**src/rtl/raster_hash_pkg.sv**
```systemverilog
// Shared helpers for the jitter-hash pipeline: XOR-fold tree hash and MSAA mask decode.
package raster_hash_pkg;

    localparam int HASH_MAX    = 32;
    localparam int FOLD_IN_MAX = 128;

    localparam logic [3:0] MODE_1X  = 4'b1000;
    localparam logic [3:0] MODE_4X  = 4'b0100;
    localparam logic [3:0] MODE_16X = 4'b0010;
    localparam logic [3:0] MODE_64X = 4'b0001;

    // Callers zero-extend the key to FOLD_IN_MAX; zero bits do not change any XOR.
    function automatic logic [HASH_MAX-1:0] tree_fold(input logic [FOLD_IN_MAX-1:0] in_bits,
                                                       input int out_width);
        logic [HASH_MAX-1:0] acc;
        acc = '0;
        for (int j = 0; j < FOLD_IN_MAX; j++) begin
            for (int i = 0; i < HASH_MAX; i++) begin
                if (i == (j % out_width)) begin
                    acc[i] = acc[i] ^ in_bits[j];
                end
            end
        end
        return acc;
    endfunction

    function automatic logic mode_legal(input logic [3:0] sub);
        return $onehot(sub);
    endfunction

    function automatic logic [HASH_MAX-1:0] msaa_mask(input logic [3:0] sub, input int out_width);
        logic [HASH_MAX-1:0] ones;
        logic [HASH_MAX-1:0] mask;
        for (int i = 0; i < HASH_MAX; i++) begin
            ones[i] = (i < out_width);
        end
        case (sub)
            MODE_1X:  mask = ones;
            MODE_4X:  mask = ones >> 1;
            MODE_16X: mask = ones >> 2;
            MODE_64X: mask = ones >> 3;
            default:  mask = '0;
        endcase
        return mask;
    endfunction

endpackage

```
**src/rtl/hash_jtree_pipe_if.sv**
```systemverilog
// Sample bus between raster stages: triangle, colour and sample location with valid/ready.
interface hash_jtree_pipe_if #(
    parameter int SIGFIG = 24,
    parameter int VERTS  = 3,
    parameter int AXIS   = 3,
    parameter int COLORS = 3
);
    logic signed [VERTS-1:0][AXIS-1:0][SIGFIG-1:0] tri_S;
    logic        [COLORS-1:0][SIGFIG-1:0]          color_U;
    logic signed [1:0][SIGFIG-1:0]                 sample_S;
    logic                                          validSamp_H;
    logic                                          readySamp_H;

    modport master (
        output tri_S, color_U, sample_S, validSamp_H,
        input  readySamp_H
    );

    modport slave (
        input  tri_S, color_U, sample_S, validSamp_H,
        output readySamp_H
    );
endinterface

```
**src/rtl/hash_jtree_stage.sv**
```systemverilog
// One pipeline slice: data word plus valid bit, both held when the enable is low.
module hash_jtree_stage #(
    parameter int WIDTH = 8
) (
    input  logic             clk,
    input  logic             rst,
    input  logic             en_i,
    input  logic             valid_i,
    input  logic [WIDTH-1:0] data_i,
    output logic             valid_o,
    output logic [WIDTH-1:0] data_o
);
    logic             valid_q, valid_d;
    logic [WIDTH-1:0] data_q, data_d;

    assign valid_d = en_i ? valid_i : valid_q;
    assign data_d  = en_i ? data_i  : data_q;

    always_ff @(posedge clk or posedge rst) begin
        if (rst) begin
            valid_q <= 1'b0;
            data_q  <= '0;
        end else begin
            valid_q <= valid_d;
            data_q  <= data_d;
        end
    end

    assign valid_o = valid_q;
    assign data_o  = data_q;
endmodule

```
**src/rtl/hash_jtree_pipe.sv**
```systemverilog
// Jitter-hash stage: ORs a seeded, MSAA-masked XOR-fold hash of the sample position into
// its sub-pixel bits, then carries the sample through PIPE_DEPTH backpressured registers.
module hash_jtree_pipe
    import raster_hash_pkg::*;
#(
    parameter int SIGFIG         = 24,
    parameter int RADIX          = 10,
    parameter int VERTS          = 3,
    parameter int AXIS           = 3,
    parameter int COLORS         = 3,
    parameter int HASH_OUT_WIDTH = 8,
    parameter int PIPE_DEPTH     = 3
) (
    input  logic                          clk,
    input  logic                          rst,
    hash_jtree_pipe_if.slave              samp_R14,
    hash_jtree_pipe_if.master             samp_R16,
    input  logic [3:0]                    subSample_RnnnnU,
    input  logic                          jitEn_RnnnnH,
    input  logic                          frameStart_RnnnnH,
    input  logic [2*HASH_OUT_WIDTH-1:0]   seed_RnnnnU,
    output logic                          modeErr_RnnnnH
);
    localparam int HW     = HASH_OUT_WIDTH;
    localparam int KEY_W  = 2 * (SIGFIG - 4);
    localparam int SHIFT  = RADIX - HW;
    localparam int TRI_W  = VERTS * AXIS * SIGFIG;
    localparam int COL_W  = COLORS * SIGFIG;
    localparam int DATA_W = TRI_W + COL_W + 2 * SIGFIG;

    logic [2*HW-1:0] seed_q, seed_d;
    logic            mode_err_q, mode_err_d;
    logic            adv;

    assign seed_d     = frameStart_RnnnnH ? seed_RnnnnU : seed_q;
    assign mode_err_d = mode_err_q | ~mode_legal(subSample_RnnnnU);

    always_ff @(posedge clk or posedge rst) begin
        if (rst) begin
            seed_q     <= '0;
            mode_err_q <= 1'b0;
        end else begin
            seed_q     <= seed_d;
            mode_err_q <= mode_err_d;
        end
    end

    assign modeErr_RnnnnH = mode_err_q;

    logic [SIGFIG-1:0] s0, s1;
    assign s0 = samp_R14.sample_S[0];
    assign s1 = samp_R14.sample_S[1];

    // The low four bits are excluded so samples within one sub-pixel cell hash alike.
    logic [KEY_W-1:0] hx_in, hy_in;
    assign hx_in = {s1[SIGFIG-1:4], s0[SIGFIG-1:4]};
    assign hy_in = {s0[SIGFIG-1:4], s1[SIGFIG-1:4]};

    logic [HASH_MAX-1:0] fold_x, fold_y, mask;
    assign fold_x = tree_fold(FOLD_IN_MAX'(hx_in), HW);
    assign fold_y = tree_fold(FOLD_IN_MAX'(hy_in), HW);
    assign mask   = msaa_mask(subSample_RnnnnU, HW);

    logic unused_hash_hi;
    assign unused_hash_hi = ^{fold_x[HASH_MAX-1:HW], fold_y[HASH_MAX-1:HW], mask[HASH_MAX-1:HW]};

    logic [HW-1:0] jit_x, jit_y;
    assign jit_x = jitEn_RnnnnH ? ((fold_x[HW-1:0] ^ seed_q[HW-1:0])    & mask[HW-1:0]) : '0;
    assign jit_y = jitEn_RnnnnH ? ((fold_y[HW-1:0] ^ seed_q[2*HW-1:HW]) & mask[HW-1:0]) : '0;

    // Pure OR into the top HW fractional bits; the integer part never sees a carry.
    logic [SIGFIG-1:0] s0_j, s1_j;
    assign s0_j = s0 | (SIGFIG'(jit_x) << SHIFT);
    assign s1_j = s1 | (SIGFIG'(jit_y) << SHIFT);

    logic [DATA_W-1:0]   data_chain [PIPE_DEPTH+1];
    logic [PIPE_DEPTH:0] valid_chain;

    assign data_chain[0]  = {samp_R14.tri_S, samp_R14.color_U, s1_j, s0_j};
    assign valid_chain[0] = samp_R14.validSamp_H;

    generate
        for (genvar gi = 0; gi < PIPE_DEPTH; gi++) begin : g_stage
            hash_jtree_stage #(
                .WIDTH (DATA_W)
            ) u_stage (
                .clk     (clk),
                .rst     (rst),
                .en_i    (adv),
                .valid_i (valid_chain[gi]),
                .data_i  (data_chain[gi]),
                .valid_o (valid_chain[gi+1]),
                .data_o  (data_chain[gi+1])
            );
        end
    endgenerate

    // Whole pipe moves in lockstep; bubbles travel with it rather than being squeezed out.
    assign adv                  = ~valid_chain[PIPE_DEPTH] | samp_R16.readySamp_H;
    assign samp_R14.readySamp_H = adv;
    assign samp_R16.validSamp_H = valid_chain[PIPE_DEPTH];
    assign {samp_R16.tri_S, samp_R16.color_U, samp_R16.sample_S} = data_chain[PIPE_DEPTH];

endmodule

```
**src/flat_wrapper.sv**
```systemverilog
// flat-port wrapper written by rule: the top's interface ports become plain ports
module hash_jtree_pipe_flat import raster_hash_pkg::*;
#(
    parameter int SIGFIG         = 24,
    parameter int RADIX          = 10,
    parameter int VERTS          = 3,
    parameter int AXIS           = 3,
    parameter int COLORS         = 3,
    parameter int HASH_OUT_WIDTH = 8,
    parameter int PIPE_DEPTH     = 3
)
  (clk, rst, subSample_RnnnnU, jitEn_RnnnnH, frameStart_RnnnnH, seed_RnnnnU, modeErr_RnnnnH, samp_R14_tri_S, samp_R14_color_U, samp_R14_sample_S, samp_R14_validSamp_H, samp_R14_readySamp_H, samp_R16_tri_S, samp_R16_color_U, samp_R16_sample_S, samp_R16_validSamp_H, samp_R16_readySamp_H);
  hash_jtree_pipe_if #(.SIGFIG(SIGFIG), .VERTS(VERTS), .AXIS(AXIS), .COLORS(COLORS)) samp_R14_i ();
  hash_jtree_pipe_if #(.SIGFIG(SIGFIG), .VERTS(VERTS), .AXIS(AXIS), .COLORS(COLORS)) samp_R16_i ();
  input  logic clk;
  input  logic rst;
  input  logic [3:0] subSample_RnnnnU;
  input  logic jitEn_RnnnnH;
  input  logic frameStart_RnnnnH;
  input  logic [2*HASH_OUT_WIDTH-1:0] seed_RnnnnU;
  output logic modeErr_RnnnnH;
  input wire logic [$bits(samp_R14_i.tri_S)-1:0] samp_R14_tri_S;
  input wire logic [$bits(samp_R14_i.color_U)-1:0] samp_R14_color_U;
  input wire logic [$bits(samp_R14_i.sample_S)-1:0] samp_R14_sample_S;
  input wire logic [$bits(samp_R14_i.validSamp_H)-1:0] samp_R14_validSamp_H;
  output wire logic [$bits(samp_R14_i.readySamp_H)-1:0] samp_R14_readySamp_H;
  output wire logic [$bits(samp_R16_i.tri_S)-1:0] samp_R16_tri_S;
  output wire logic [$bits(samp_R16_i.color_U)-1:0] samp_R16_color_U;
  output wire logic [$bits(samp_R16_i.sample_S)-1:0] samp_R16_sample_S;
  output wire logic [$bits(samp_R16_i.validSamp_H)-1:0] samp_R16_validSamp_H;
  input wire logic [$bits(samp_R16_i.readySamp_H)-1:0] samp_R16_readySamp_H;
  assign samp_R14_i.tri_S = samp_R14_tri_S;
  assign samp_R14_i.color_U = samp_R14_color_U;
  assign samp_R14_i.sample_S = samp_R14_sample_S;
  assign samp_R14_i.validSamp_H = samp_R14_validSamp_H;
  assign samp_R14_readySamp_H = samp_R14_i.readySamp_H;
  assign samp_R16_tri_S = samp_R16_i.tri_S;
  assign samp_R16_color_U = samp_R16_i.color_U;
  assign samp_R16_sample_S = samp_R16_i.sample_S;
  assign samp_R16_validSamp_H = samp_R16_i.validSamp_H;
  assign samp_R16_i.readySamp_H = samp_R16_readySamp_H;
  hash_jtree_pipe #(.SIGFIG(SIGFIG), .RADIX(RADIX), .VERTS(VERTS), .AXIS(AXIS), .COLORS(COLORS), .HASH_OUT_WIDTH(HASH_OUT_WIDTH), .PIPE_DEPTH(PIPE_DEPTH)) u_core (.clk(clk), .rst(rst), .samp_R14(samp_R14_i), .samp_R16(samp_R16_i), .subSample_RnnnnU(subSample_RnnnnU), .jitEn_RnnnnH(jitEn_RnnnnH), .frameStart_RnnnnH(frameStart_RnnnnH), .seed_RnnnnU(seed_RnnnnU), .modeErr_RnnnnH(modeErr_RnnnnH));
endmodule
```
**config.mk**
```make
export PLATFORM = asap7
export DESIGN_NAME = hash_jtree_pipe_flat
export DESIGN_NICKNAME = d
export VERILOG_FILES = /design/src/rtl/raster_hash_pkg.sv /design/src/rtl/hash_jtree_pipe_if.sv /design/src/rtl/hash_jtree_stage.sv /design/src/rtl/hash_jtree_pipe.sv /design/src/flat_wrapper.sv
export SDC_FILE = /design/constraint.sdc
export NUM_CORES = 2
export LEC_CHECK = 0
export ABC_AREA = 1
export BUFFER_PORTS_ARGS = -buffer_cell BUFx4_ASAP7_75t_R
export CORE_MARGIN = 1.2
export CORE_UTILIZATION = 45
export CORNER = TC
export CTS_BUF_LIST = BUFx16f_ASAP7_75t_R
export DETAILED_ROUTE_END_ITERATION = 16
export GPL_TIMING_DRIVEN = 0
export PLACE_DENSITY = 0.74
export SLEW_MARGIN = 25
export SYNTH_ARGS = -nofsm -noshare
export SYNTH_HDL_FRONTEND = slang
export SYNTH_SLANG_ARGS = --single-unit
```
**constraint.sdc**
```tcl
# times in ps, capacitances in fF
create_clock -name clk -period 3410 [get_ports clk]
set_input_delay 170.5 -clock clk [delete_from_list [all_inputs] [get_ports clk]]
set_output_delay 170.5 -clock clk [all_outputs]
set_load 1 [all_outputs]
```
==> summary.md <==
| Metric | Value |
|---|---|
| Post-synthesis sequential area ratio | `58.9%` |
| Final nets | `6419` |
| Area grow syn2layout | `23.9%` |
| Critical path peak fanout | `45` |
| YS warnings | `1` |
| CP Class | `input port to async pin` |
| FP Rows | `141` |
| Final std cells w/o fill | `6451` |
| Worst Setup Start Kind | `input port` |
| Finish-stage setup viols | `0` |
| Cell internal pwr | `0.000919 W` |
| Cells along the critical path | `BUFx4, INVx4, BUFx24, BUFx24, BUFx24, BUFx24, BUFx24, BUFx16f, BUFx24, BUFx24, BUFx16f, BUFx16f` |
| Worst path slowest cell | `BUFx24` |
| TritonCTS clock tree | `done` |
| Sw Pwr | `0.000473 W` |
| Min cycle time layout | `571 ps` |
| Synth Flop Type | `DFFASRHQNx1` |
| FMAX | `1750 MHz` |
| WL/cell | `2.42 um` |
| Post-DP HPWL | `12500 um` |
| VDD IR max | `1020 uV` |
| Clock share of power | `17.3%` |
| Post-Syn Area | `662 um2` |
| DR vias/cell | `6.75` |
| IO Pins | `701` |
| Hold crit path type | `register to register` |
| #FFs+latches synth | `1028` |
| Worst setup EP type | `async pin` |
| Leak Pwr | `521 nW` |
| Setup TNS | `0 ps` |
| TritonCTS Buffers | `54` |
| DIE AREA | `1660 um2` |
| Routed Antenna Nets | `0` |
| CTS Sinks | `1028` |
| Cell Pwr Density | `1700 nW/um2` |
| Commonest non-fill, non-tap cells in the layout | `DFFASRHQNx1 (1028), TIEHIx1 (1028), AO21x1 (1021), NOR2x1 (713), BUFx4 (699)` |
| Run status | `finished clean` |
| Global-route wire length before repair | `23200 um` |
| Final core occ | `56.3%` |
| Worst hold slack | `56.0 ps` |
| RSZ-0062 raised after global routing | `no` |
| Slew margin rel. | `69.7%` |
| Share of power burned in registers | `42.8%` |
| # diodes | `0` |
| GP Congestion | `0.586` |
| Die Ht | `40.8 um` |
| Core Region | `1460 um2` |
| Clock skew | `12.5 ps` |
| Final WL | `15600 um` |
| First DRT Iteration DRCs | `825` |
| CTS Hold Bufs | `0` |
| Fin crit share | `16.7%` |
| Final slew viol count | `0` |
| Register area | `390 um2` |
| Largest net degree at the start of global routing | `50` |
| Layout filler cell count | `7258` |
| Worst hold start | `u_core.modeErr_RnnnnH` |
| Die span in x | `40.8 um` |
| CP startpoint | `rst` |
| First drt pass iteration count | `4` |
| Dpl cells | `6354` |
| DRC violations left | `0` |
| Gate power share | `39.9%` |
| Cell mode on critical path | `BUFx24` |
| Vias in the first global route | `39000` |
| Grt ovf | `0` |
| Area of the multi-input gates | `211 um2` |
| Async set or reset register ratio after synthesis | `100%` |
| Initial Utilization | `45.4%` |
| Post-CTS setup repair buffer count | `0` |
| Syn Area/Cell | `0.156 um2` |
| Worst skew pair latency | `96 ps` |
| Final Hold Vio Count | `0` |
| Crit path required time | `3511 ps` |
| Post-cts resize count | `0` |
| Worst-path clk slew | `17 ps` |
| Reg2Reg Launch Point | `u_core.g_stage[2].u_stage.valid_o` |
| Setup WS pre-CTS | `2835 ps` |
| Gr usage total | `11.1%` |
| Slowest stage delay, CP | `44 ps` |
| Synth unique cells | `22` |
| Slew at the pin closest to its max-slew limit | `96.8 ps` |
| Fin worst setup slack | `2839 ps` |
| DR vias | `43600` |
| Switching share of power | `34.0%` |
| Htree depth | `2` |
| Synth Instances | `4249` |
| Share of layout cells above drive strength 1 | `24.1%` |
| Clk buf depth | `3` |
| Max-cap viol count | `0` |
| Crit path DAT | `672 ps` |
| PortBufs | `699` |
| Clk root buf | `BUFx16f` |
-- stage by stage --
stage,total power (W),area [um2]
finish,0.00139,820
global route,0.00144,820
CTS,0.00140,820
detailed placement,0.00116,799
global placement,0.00118,789
floorplan,0.000993,707
-- sequential cells by signal, summed over array words and instances (netlist names) --
register	flops
u_core.g_stage.u_stage.data_o	1008
u_core.modeErr_RnnnnH	1
u_core.seed_q	16
u_core.g_stage.u_stage.valid_o	3
-- per-layer routing --
metal	global-route usage [%]	wire length [um]	share of wire (%)	vias to the layer above
M1	-	-	-	15800
M2	25.4	5220	33	24200
M3	21.9	7360	47	3014
M4	3.85	2070	13	555
M5	4.07	985	6.3	6
M6	0	0	0	0
M7	0	0	0	-
-- power groups by stage --
| stage | clock, W | sequential, W | combinational (W) |
|---|---|---|---|
| final | 0.000241 | 0.000596 | 0.000556 |
| after global routing | 0.000252 | 0.000603 | 0.000586 |
| after CTS | 0.000242 | 0.000597 | 0.000561 |
| after detailed placement | 0 | 0.000605 | 0.000559 |
| after global placement | 0 | 0.000627 | 0.000550 |
| after floorplan | 0 | 0.000612 | 0.000381 |
-- worst max-delay path, delay by kind of cell --
| kind | cells | cell delay (ps) |
|---|---|---|
| buf+inv | 12 | 389 |
-- cells in the mapped netlist, types with 13 or more instances --
master | instances | area, um2
AO21x1 | 1021 | 89.3
XOR2x2 | 15 | 2.41
BUFx2 | 533 | 38.9
DFFASRHQNx1 | 1028 | 390
INVx1 | 379 | 16.6
NAND3x1 | 13 | 2.08
OAI21x1 | 361 | 42.1
AND2x2 | 25 | 2.19
BUFx3 | 67 | 5.86
XNOR2x2 | 13 | 2.08
NAND2x1 | 32 | 2.80
AOI21x1 | 40 | 4.67
NOR2x1 | 713 | 62.4
-- final timing paths --
check / slack (ps) / to / cells after the start
setup / recovery: 2839 / u_core.g_stage[0].u_stage.data_o[47] / 12
hold / removal: 56 / u_core.modeErr_RnnnnH / 1
setup reg to reg: 3100 / u_core.g_stage[1].u_stage.data_o[164] / 6
hold reg to reg: 56 / u_core.modeErr_RnnnnH / 1
max in group clk: 2861 / samp_R14_readySamp_H / 6
min in group asynchronous: 109 / u_core.g_stage[2].u_stage.data_o[172] / 3
-- kinds of logic (layout without fill, tap and decap cells) --
group                  after synthesis  in the layout  share of synthesized area [%]
AO/OA/AOI/OAI                     1423           1423                           20.6
flip-flops                        1028           1028                           58.9
buffers and inverters              981           1803                           9.29
AND/OR/NAND/NOR                    788            788                           10.6
XOR/XNOR                            28             28                          0.678
other                                1           1028                        0.00661
-- cell type report --
class	instances	share of cell area (%)
Multi-Input combinational cell	2239	25.7
Timing Repair Buffer	725	9.97
Clock inverter	42	0.446
Clock buffer	55	2.15
Tap cell	353	1.25
Inverter	380	2.03
Tie cell	1028	5.48
Sequential cell	1028	47.5
Buffer	601	5.47
Note: power is estimated with default switching activity, not from simulation.
